**src/rtl/seq_alu_pkg.sv**
```systemverilog
// seq_alu shared definitions: opcodes and control states.
package seq_alu_pkg;

  localparam logic [4:0] OP_ADD  = 5'b00011;
  localparam logic [4:0] OP_SUB  = 5'b00100;
  localparam logic [4:0] OP_SHR  = 5'b00101;
  localparam logic [4:0] OP_SHL  = 5'b00110;
  localparam logic [4:0] OP_ROR  = 5'b00111;
  localparam logic [4:0] OP_ROL  = 5'b01000;
  localparam logic [4:0] OP_AND  = 5'b01001;
  localparam logic [4:0] OP_OR   = 5'b01010;
  localparam logic [4:0] OP_SHRA = 5'b01011;
  localparam logic [4:0] OP_MUL  = 5'b01110;
  localparam logic [4:0] OP_DIV  = 5'b01111;
  localparam logic [4:0] OP_NEG  = 5'b10000;
  localparam logic [4:0] OP_NOT  = 5'b10001;

  typedef enum logic [2:0] {
    S_IDLE,
    S_MUL,
    S_DIV,
    S_FIX,
    S_DONE
  } state_t;

endpackage

```
**src/rtl/seq_divider.sv**
```systemverilog
// Signed divide core: restoring divider on magnitudes, with
// the sign correction applied when the FIX cycle latches results.
module seq_divider
  import seq_alu_pkg::*;
#(
  parameter int WIDTH = 32
) (
  input  logic             clock,
  input  logic             clear,
  input  logic             load,
  input  logic             step,
  input  logic [WIDTH-1:0] a,
  input  logic [WIDTH-1:0] b,
  output logic             last,
  output logic [WIDTH-1:0] quo,
  output logic [WIDTH-1:0] rem
);

  localparam int CW = $clog2(WIDTH) + 1;

  logic [CW-1:0]    cnt;
  logic [WIDTH-1:0] r;
  logic [WIDTH-1:0] q;
  logic [WIDTH-1:0] bmag;
  logic             neg_q;
  logic             neg_r;

  logic [WIDTH:0]   shifted;
  logic [WIDTH:0]   trial;
  logic [WIDTH-1:0] r_nx;
  logic [WIDTH-1:0] q_nx;

  // Magnitude of the most-negative value is still exact as unsigned.
  function automatic logic [WIDTH-1:0] mag(input logic [WIDTH-1:0] v);
    return v[WIDTH-1] ? -v : v;
  endfunction

  always_comb begin
    shifted = {r, q[WIDTH-1]};
    trial   = shifted - {1'b0, bmag};
    if (trial[WIDTH]) begin
      r_nx = shifted[WIDTH-1:0];
      q_nx = {q[WIDTH-2:0], 1'b0};
    end else begin
      r_nx = trial[WIDTH-1:0];
      q_nx = {q[WIDTH-2:0], 1'b1};
    end
  end

  always_ff @(posedge clock or posedge clear) begin
    if (clear) begin
      cnt   <= '0;
      r     <= '0;
      q     <= '0;
      bmag  <= '0;
      neg_q <= 1'b0;
      neg_r <= 1'b0;
    end else if (load) begin
      cnt   <= '0;
      r     <= '0;
      q     <= mag(a);
      bmag  <= mag(b);
      neg_q <= a[WIDTH-1] ^ b[WIDTH-1];
      neg_r <= a[WIDTH-1];
    end else if (step) begin
      cnt <= cnt + CW'(1);
      r   <= r_nx;
      q   <= q_nx;
    end
  end

  assign last = (cnt == CW'(WIDTH - 1));
  assign quo  = neg_q ? -q : q;
  assign rem  = neg_r ? -r : r;

endmodule

```
**src/rtl/seq_alu.sv**
```systemverilog
// Multi-cycle ALU: single-cycle ops, Booth multiply and
// signed divide behind a start/busy/done handshake.
module seq_alu
  import seq_alu_pkg::*;
#(
  parameter  int WIDTH = 32,
  localparam int SHW   = $clog2(WIDTH)
) (
  input  logic             clock,
  input  logic             clear,
  input  logic             start,
  input  logic [4:0]       op,
  input  logic [WIDTH-1:0] a,
  input  logic [WIDTH-1:0] b,
  output logic             busy,
  output logic             done,
  output logic [WIDTH-1:0] zlow,
  output logic [WIDTH-1:0] zhigh,
  output logic             div_zero
);

  localparam int CW = $clog2(WIDTH) + 1;

  state_t state;

  logic [CW-1:0]    cnt;
  logic [WIDTH:0]   acc;
  logic [WIDTH-1:0] mq;
  logic             qm1;
  logic [WIDTH-1:0] mcand;

  logic [WIDTH:0]   m_ext;
  logic [WIDTH:0]   acc_sum;
  logic [WIDTH:0]   acc_nx;
  logic [WIDTH-1:0] mq_nx;
  logic             qm1_nx;

  logic [SHW-1:0]   sh;
  logic [SHW:0]     inv;
  logic [WIDTH-1:0] res;

  logic             accept;
  logic             is_mul;
  logic             is_div;
  logic             b_zero;

  logic             div_load;
  logic             div_step;
  logic             div_last;
  logic [WIDTH-1:0] div_quo;
  logic [WIDTH-1:0] div_rem;

  assign busy     = (state == S_MUL) || (state == S_DIV) || (state == S_FIX);
  assign done     = (state == S_DONE);
  assign accept   = start && !busy;
  assign is_mul   = (op == OP_MUL);
  assign is_div   = (op == OP_DIV);
  assign b_zero   = (b == '0);
  assign div_load = accept && is_div && !b_zero;
  assign div_step = (state == S_DIV);

  assign sh  = b[SHW-1:0];
  assign inv = (SHW+1)'(WIDTH) - {1'b0, sh};

  // A zero amount gives inv == WIDTH, so the wrap term shifts out fully.
  always_comb begin
    res = '0;
    case (op)
      OP_ADD:  res = a + b;
      OP_SUB:  res = a - b;
      OP_SHR:  res = a >> sh;
      OP_SHL:  res = a << sh;
      OP_ROR:  res = (a >> sh) | (a << inv);
      OP_ROL:  res = (a << sh) | (a >> inv);
      OP_AND:  res = a & b;
      OP_OR:   res = a | b;
      OP_SHRA: res = WIDTH'($signed(a) >>> sh);
      OP_NEG:  res = -a;
      OP_NOT:  res = ~a;
      default: res = '0;
    endcase
  end

  // Extra accumulator bit keeps -(most negative) from overflowing.
  assign m_ext = {mcand[WIDTH-1], mcand};

  always_comb begin
    case ({mq[0], qm1})
      2'b01:   acc_sum = acc + m_ext;
      2'b10:   acc_sum = acc - m_ext;
      default: acc_sum = acc;
    endcase
    {acc_nx, mq_nx, qm1_nx} = {acc_sum[WIDTH], acc_sum, mq};
  end

  seq_divider #(
    .WIDTH(WIDTH)
  ) u_div (
    .clock(clock),
    .clear(clear),
    .load (div_load),
    .step (div_step),
    .a    (a),
    .b    (b),
    .last (div_last),
    .quo  (div_quo),
    .rem  (div_rem)
  );

  always_ff @(posedge clock or posedge clear) begin
    if (clear) begin
      state    <= S_IDLE;
      cnt      <= '0;
      acc      <= '0;
      mq       <= '0;
      qm1      <= 1'b0;
      mcand    <= '0;
      zlow     <= '0;
      zhigh    <= '0;
      div_zero <= 1'b0;
    end else begin
      case (state)
        S_IDLE, S_DONE: begin
          if (accept) begin
            div_zero <= is_div && b_zero;
            if (is_mul) begin
              acc   <= '0;
              mq    <= a;
              qm1   <= 1'b0;
              mcand <= b;
              cnt   <= '0;
              state <= S_MUL;
            end else if (is_div && !b_zero) begin
              state <= S_DIV;
            end else if (is_div) begin
              zlow  <= '1;
              zhigh <= a;
              state <= S_DONE;
            end else begin
              zlow  <= res;
              zhigh <= {WIDTH{res[WIDTH-1]}};
              state <= S_DONE;
            end
          end else begin
            state <= S_IDLE;
          end
        end
        S_MUL: begin
          acc <= acc_nx;
          mq  <= mq_nx;
          qm1 <= qm1_nx;
          cnt <= cnt + CW'(1);
          if (cnt == CW'(WIDTH - 1)) begin
            zhigh <= acc_nx[WIDTH-1:0];
            zlow  <= mq_nx;
            state <= S_DONE;
          end
        end
        S_DIV: begin
          if (div_last)
            state <= S_FIX;
        end
        S_FIX: begin
          zlow  <= div_quo;
          zhigh <= div_rem;
          state <= S_DONE;
        end
        default: state <= S_IDLE;
      endcase
    end
  end

endmodule

```
**config.mk**
```make
export PLATFORM = asap7
export DESIGN_NAME = seq_alu
export DESIGN_NICKNAME = d
export VERILOG_FILES = /design/src/rtl/seq_alu_pkg.sv /design/src/rtl/seq_divider.sv /design/src/rtl/seq_alu.sv
export SDC_FILE = /design/constraint.sdc
export NUM_CORES = 2
export LEC_CHECK = 0
export BUFFER_PORTS_ARGS = -buffer_cell BUFx2_ASAP7_75t_R
export CAP_MARGIN = 20
export CELL_PAD_IN_SITES_DETAIL_PLACEMENT = 1
export CELL_PAD_IN_SITES_GLOBAL_PLACEMENT = 1
export CORE_MARGIN = 2
export CORE_UTILIZATION = 35
export CORNER = TC
export DETAILED_ROUTE_END_ITERATION = 16
export GPL_TIMING_DRIVEN = 0
export PLACE_DENSITY_LB_ADDON = 0.1
export SYNTH_ARGS = -nofsm -noshare
export SYNTH_HDL_FRONTEND = slang
export SYNTH_SLANG_ARGS = --single-unit
```
**constraint.sdc**
```tcl
# times in ps, capacitances in fF
create_clock -name clock -period 2150 [get_ports clock]
set_clock_uncertainty 20 [all_clocks]
set_input_delay 107.5 -clock clock [delete_from_list [all_inputs] [get_ports clock]]
set_output_delay 107.5 -clock clock [all_outputs]
set_load 0.5 [all_outputs]
```
==> flow_results.xml <==
<?xml version="1.0" encoding="UTF-8"?>
<metrics>
  <group name="routing">
    <metric name="drt-vias-per-instance" unit="">9.60</metric>
    <metric name="routed-via-count" unit="">49675</metric>
    <metric name="sum_of_routed_wire_length_over_all_layers" unit="mm">24.6</metric>
    <metric name="drt_drc_violations_left" unit="">0</metric>
    <metric name="route.detailed.wl_per_inst" unit="um">4.74</metric>
    <metric name="first_pass_iters" unit="">4</metric>
    <metric name="detail-route-antenna-nets" unit="">0</metric>
    <metric name="drt-initial-drc-count" unit="">1392</metric>
  </group>
  <group name="yosys">
    <metric name="yosys_warnings" unit="">1</metric>
    <metric name="synth_ff_type" unit="">DFFASRHQNx1</metric>
    <metric name="yosys.cell_types.count" unit="">44</metric>
    <metric name="ys_top_cells_by_area" unit="">DFFASRHQNx1 (20%), XNOR2x2 (8.8%), AO21x1 (7.2%)</metric>
    <metric name="synth.yosys.seq_area_share" unit="%">20.0</metric>
    <metric name="syn-cell-area" unit="um2">521</metric>
    <metric name="synth_largest_area_cell" unit="">DFFASRHQNx1</metric>
    <metric name="synth_cells" unit="">4386</metric>
    <metric name="share_of_the_synthesized_area_in_the_top_cell_type" unit="%">20.0</metric>
    <metric name="ys_seq_elements" unit="">275</metric>
    <metric name="async_reset_ff_share" unit="%">100</metric>
    <metric name="synth_area_per_cell" unit="um2">0.119</metric>
  </group>
  <group name="placed_design">
    <metric name="dpl_cell_area" unit="um2">554</metric>
    <metric name="gpl.final_weighted_congestion" unit="">0.708</metric>
    <metric name="hpwlAfterDp" unit="mm">20.0</metric>
    <metric name="dp.cells" unit="">5138</metric>
    <metric name="port_buffers" unit="">116</metric>
  </group>
  <group name="layout">
    <metric name="layout-area-overhead-vs-synth" unit="%">8.04</metric>
    <metric name="layout_commonest_cell" unit="">BUFx2</metric>
    <metric name="post-route-cell-area" unit="um2">563</metric>
    <metric name="nets" unit="">4881</metric>
    <metric name="post_layout_nonfiller_instances" unit="">5175</metric>
    <metric name="antenna_cells" unit="">0</metric>
    <metric name="post_route_cells_drive_above_1_share" unit="%">41.7</metric>
    <metric name="final_cell_mix" unit="">BUFx2 (507), AO21x1 (430), INVx1 (314), OA21x2 (307), NAND2x1 (304)</metric>
  </group>
  <group name="clock_tree">
    <metric name="cts.path.max_buffers" unit="">3</metric>
    <metric name="cts.sinks" unit="">275</metric>
    <metric name="clk_pin_slew" unit="ps">17</metric>
    <metric name="cts_hold_buffers" unit="">1</metric>
    <metric name="post-cts-setup-buffer-count" unit="">0</metric>
    <metric name="cts_root_buffer" unit="">BUFx8</metric>
    <metric name="clk_latency" unit="ps">100</metric>
    <metric name="tritoncts" unit="">built</metric>
    <metric name="cts_htree_levels" unit="">1</metric>
    <metric name="numCtsBuffers" unit="">20</metric>
    <metric name="cts.repair.resized" unit="">0</metric>
  </group>
  <group name="critical_path">
    <metric name="critical_path_required" unit="ps">2207</metric>
    <metric name="cp.depth" unit="">18</metric>
    <metric name="critPathKind" unit="">primary input to flip-flop</metric>
    <metric name="launching_point_of_the_worst_reg2reg_path" unit="">mq[0]</metric>
    <metric name="cp-end-kind" unit="">flip-flop</metric>
    <metric name="worst_ep_arrival_time" unit="ps">857</metric>
    <metric name="standard_cell_with_the_maximum_stage_delay_on_the_critical_path" unit="">OR5x1</metric>
    <metric name="path_cells" unit="">BUFx2 &gt; OR5x1 &gt; BUFx2 &gt; OR5x1 &gt; OR5x1 &gt; BUFx3 &gt; OR4x1 &gt; OR3x1 &gt; OR3x1 &gt; OR3x1 &gt; OR3x1 &gt; OR2x2 &gt; XNOR2x1 &gt; OA211x2 &gt; OAI21x1 &gt; BUFx3 &gt; AO21x1 &gt; OA22x2</metric>
    <metric name="worst_r2r_endpoint" unit="">zhigh[25]</metric>
    <metric name="reg2reg_slack" unit="ps">1444</metric>
    <metric name="crit_path_max_fanout" unit="">10</metric>
    <metric name="worstSetupEndpoint" unit="">zhigh[20]</metric>
    <metric name="reg2reg_path_depth" unit="">16</metric>
    <metric name="worst_path_largest_cell_delay" unit="ps">86</metric>
    <metric name="cp_common_cell" unit="">OR3x1</metric>
    <metric name="crit_start_category" unit="">primary input</metric>
    <metric name="launch_point_of_the_critical_path" unit="">a[3]</metric>
    <metric name="path_delay_family" unit="">simple AND/OR/NAND/NOR gates</metric>
    <metric name="critical_path.n_buffers_inverters" unit="">4</metric>
  </group>
  <group name="power_and_ir_drop">
    <metric name="vdd_ir_drop_max" unit="V">0.000732</metric>
    <metric name="p_leak" unit="nW">442</metric>
    <metric name="total_power" unit="W">0.00101</metric>
    <metric name="powerDensity" unit="nW/um2">1790</metric>
  </group>
  <group name="die">
    <metric name="die_height" unit="um">42.6</metric>
    <metric name="width_of_the_die" unit="um">42.6</metric>
    <metric name="initial_utilization" unit="%">35.3</metric>
    <metric name="floorplan.die_area" unit="um2">1810</metric>
    <metric name="ios" unit="">139</metric>
    <metric name="core_outline_area" unit="um2">1480</metric>
    <metric name="placement_row_count" unit="">142</metric>
  </group>
  <group name="sta">
    <metric name="drv_slew" unit="">0</metric>
    <metric name="finalSetupViolations" unit="">0</metric>
    <metric name="timing_hold_violations_final" unit="">0</metric>
    <metric name="slew_headroom" unit="%">43.1</metric>
    <metric name="fin_tns_setup" unit="ps">0</metric>
    <metric name="fin_hold_ws" unit="ps">12.4</metric>
    <metric name="maxClockFrequency" unit="GHz">1.25</metric>
    <metric name="final.period_utilization" unit="%">37.2</metric>
    <metric name="min_period" unit="ps">800</metric>
    <metric name="rsz0062_at_grt" unit="">false</metric>
    <metric name="timing_worst_slew_pin_value" unit="ps">182</metric>
  </group>
  <group name="global_route">
    <metric name="grt.overflow.total" unit="">0</metric>
    <metric name="number_of_global_route_vias_before_repair" unit="">40720</metric>
    <metric name="pin_count_of_the_biggest_net_entering_global_routing" unit="">57</metric>
    <metric name="grt_first_pass_wirelength" unit="mm">32.1</metric>
    <metric name="grt.total_usage" unit="%">15.5</metric>
  </group>
  <group name="min_path">
    <metric name="hold_path_class" unit="">primary input to async pin</metric>
  </group>
  <group name="outcome">
    <metric name="result_of_the_run" unit="">finished, final reports clean</metric>
  </group>
  <group name="flow_run">
    <metric name="maxCapViolations" unit="">0</metric>
  </group>
</metrics>
[where the power goes]
part           internal (W)  switching (W)
clock network     0.0000712      0.0000663
logic              0.000318       0.000331
registers          0.000181      0.0000419
total              0.000570       0.000439
[stage by stage]
stage	setup WS [ps]	util, %
floorplan	1262	-
global placement	926	37.4
detailed placement	1276	37.6
CTS	1379	38.1
global route	1357	38.1
finish	1350	38.1
[cell type report]
type / instances / area, um2
plain buffers: 395 / 28.9
clock buffers: 25 / 6.95
clock inverters: 11 / 1.52
fillers: 9341 / 913
inverters: 315 / 13.8
multi-input cells: 3400 / 374
flip-flops and latches: 275 / 104
well taps: 356 / 10.4
tie cells: 275 / 12.0
repair buffers: 123 / 11.0
[worst register-to-register path, stage delays in order, from the launching register on]
cell and delay, ps:
DFFASRHQNx1 70, INVx1 49, BUFx2 53, AO21x1 34, XNOR2x2 40, FAx1 36, MAJx2 40, MAJx2 29
AOI211x1 34, NAND3x1 40, AO31x2 36, OA21x2 31, OA211x2 28, XNOR2x2 36, AO21x1 38, OA211x2 53
AOI22x1 15
[registers in the layout, indices dropped and copies added, names as in the netlist]
name / cells
cnt: 6
u_div.r: 32
u_div.bmag: 32
div_zero: 1
u_div.neg_q: 1
zlow: 32
zhigh: 32
u_div.cnt: 6
acc: 32
mq: 32
mcand: 32
u_div.neg_r: 1
state: 3
u_div.q: 32
qm1: 1
[kinds of logic (layout without fill, tap and decap cells)]
kind of cell	after synthesis	count (layout)	share of synthesized area [%]
xor gates and xnor gates	356	356	11.0
adders and majority gates	62	62	1.62
DFF	275	275	20.0
buffers and inverters	710	869	8.19
other	1	275	0.00839
AOI/OAI and AO/OA	1578	1578	34.7
and+or+nand+nor	1404	1404	24.6
[layer usage]
| metal | share of wire [%] | GRT usage, % | routed length [um] |
|---|---|---|---|
| M2 | 37 | 35.1 | 9000 |
| M3 | 47 | 30.8 | 11400 |
| M4 | 12 | 5.42 | 3060 |
| M5 | 4.2 | 3.95 | 1020 |
| M6 | 0.061 | 0.0541 | 15 |
| M7 | 0.065 | 0.0915 | 16 |
[how the worst min path moves through the flow]
stage                    end  cells past startpoint  slack (ps)  startpoint
finish               acc[14]                      3          12       clear
detailed placement  zlow[12]                      1          37    zlow[12]
global placement    zlow[12]                      1          37    zlow[12]
CTS                  acc[14]                      3           5       clear
floorplan            zlow[0]                      1          35     zlow[0]
global route         acc[14]                      3           8       clear
[cells in the mapped netlist (all sizes together), types with 70 or more instances]
cell       number
AO21          430
BUF           395
INV           315
OA21          307
NAND2         304
AND2          293
XNOR2         286
DFFASRHQN     275
OR3           192
OA211         190
NOR2          188
OR2           148
OAI21         130
AND3          109
AO221         107
AOI21         104
AO32           91
XOR2           70
Note: power is estimated with default switching activity, not from simulation.
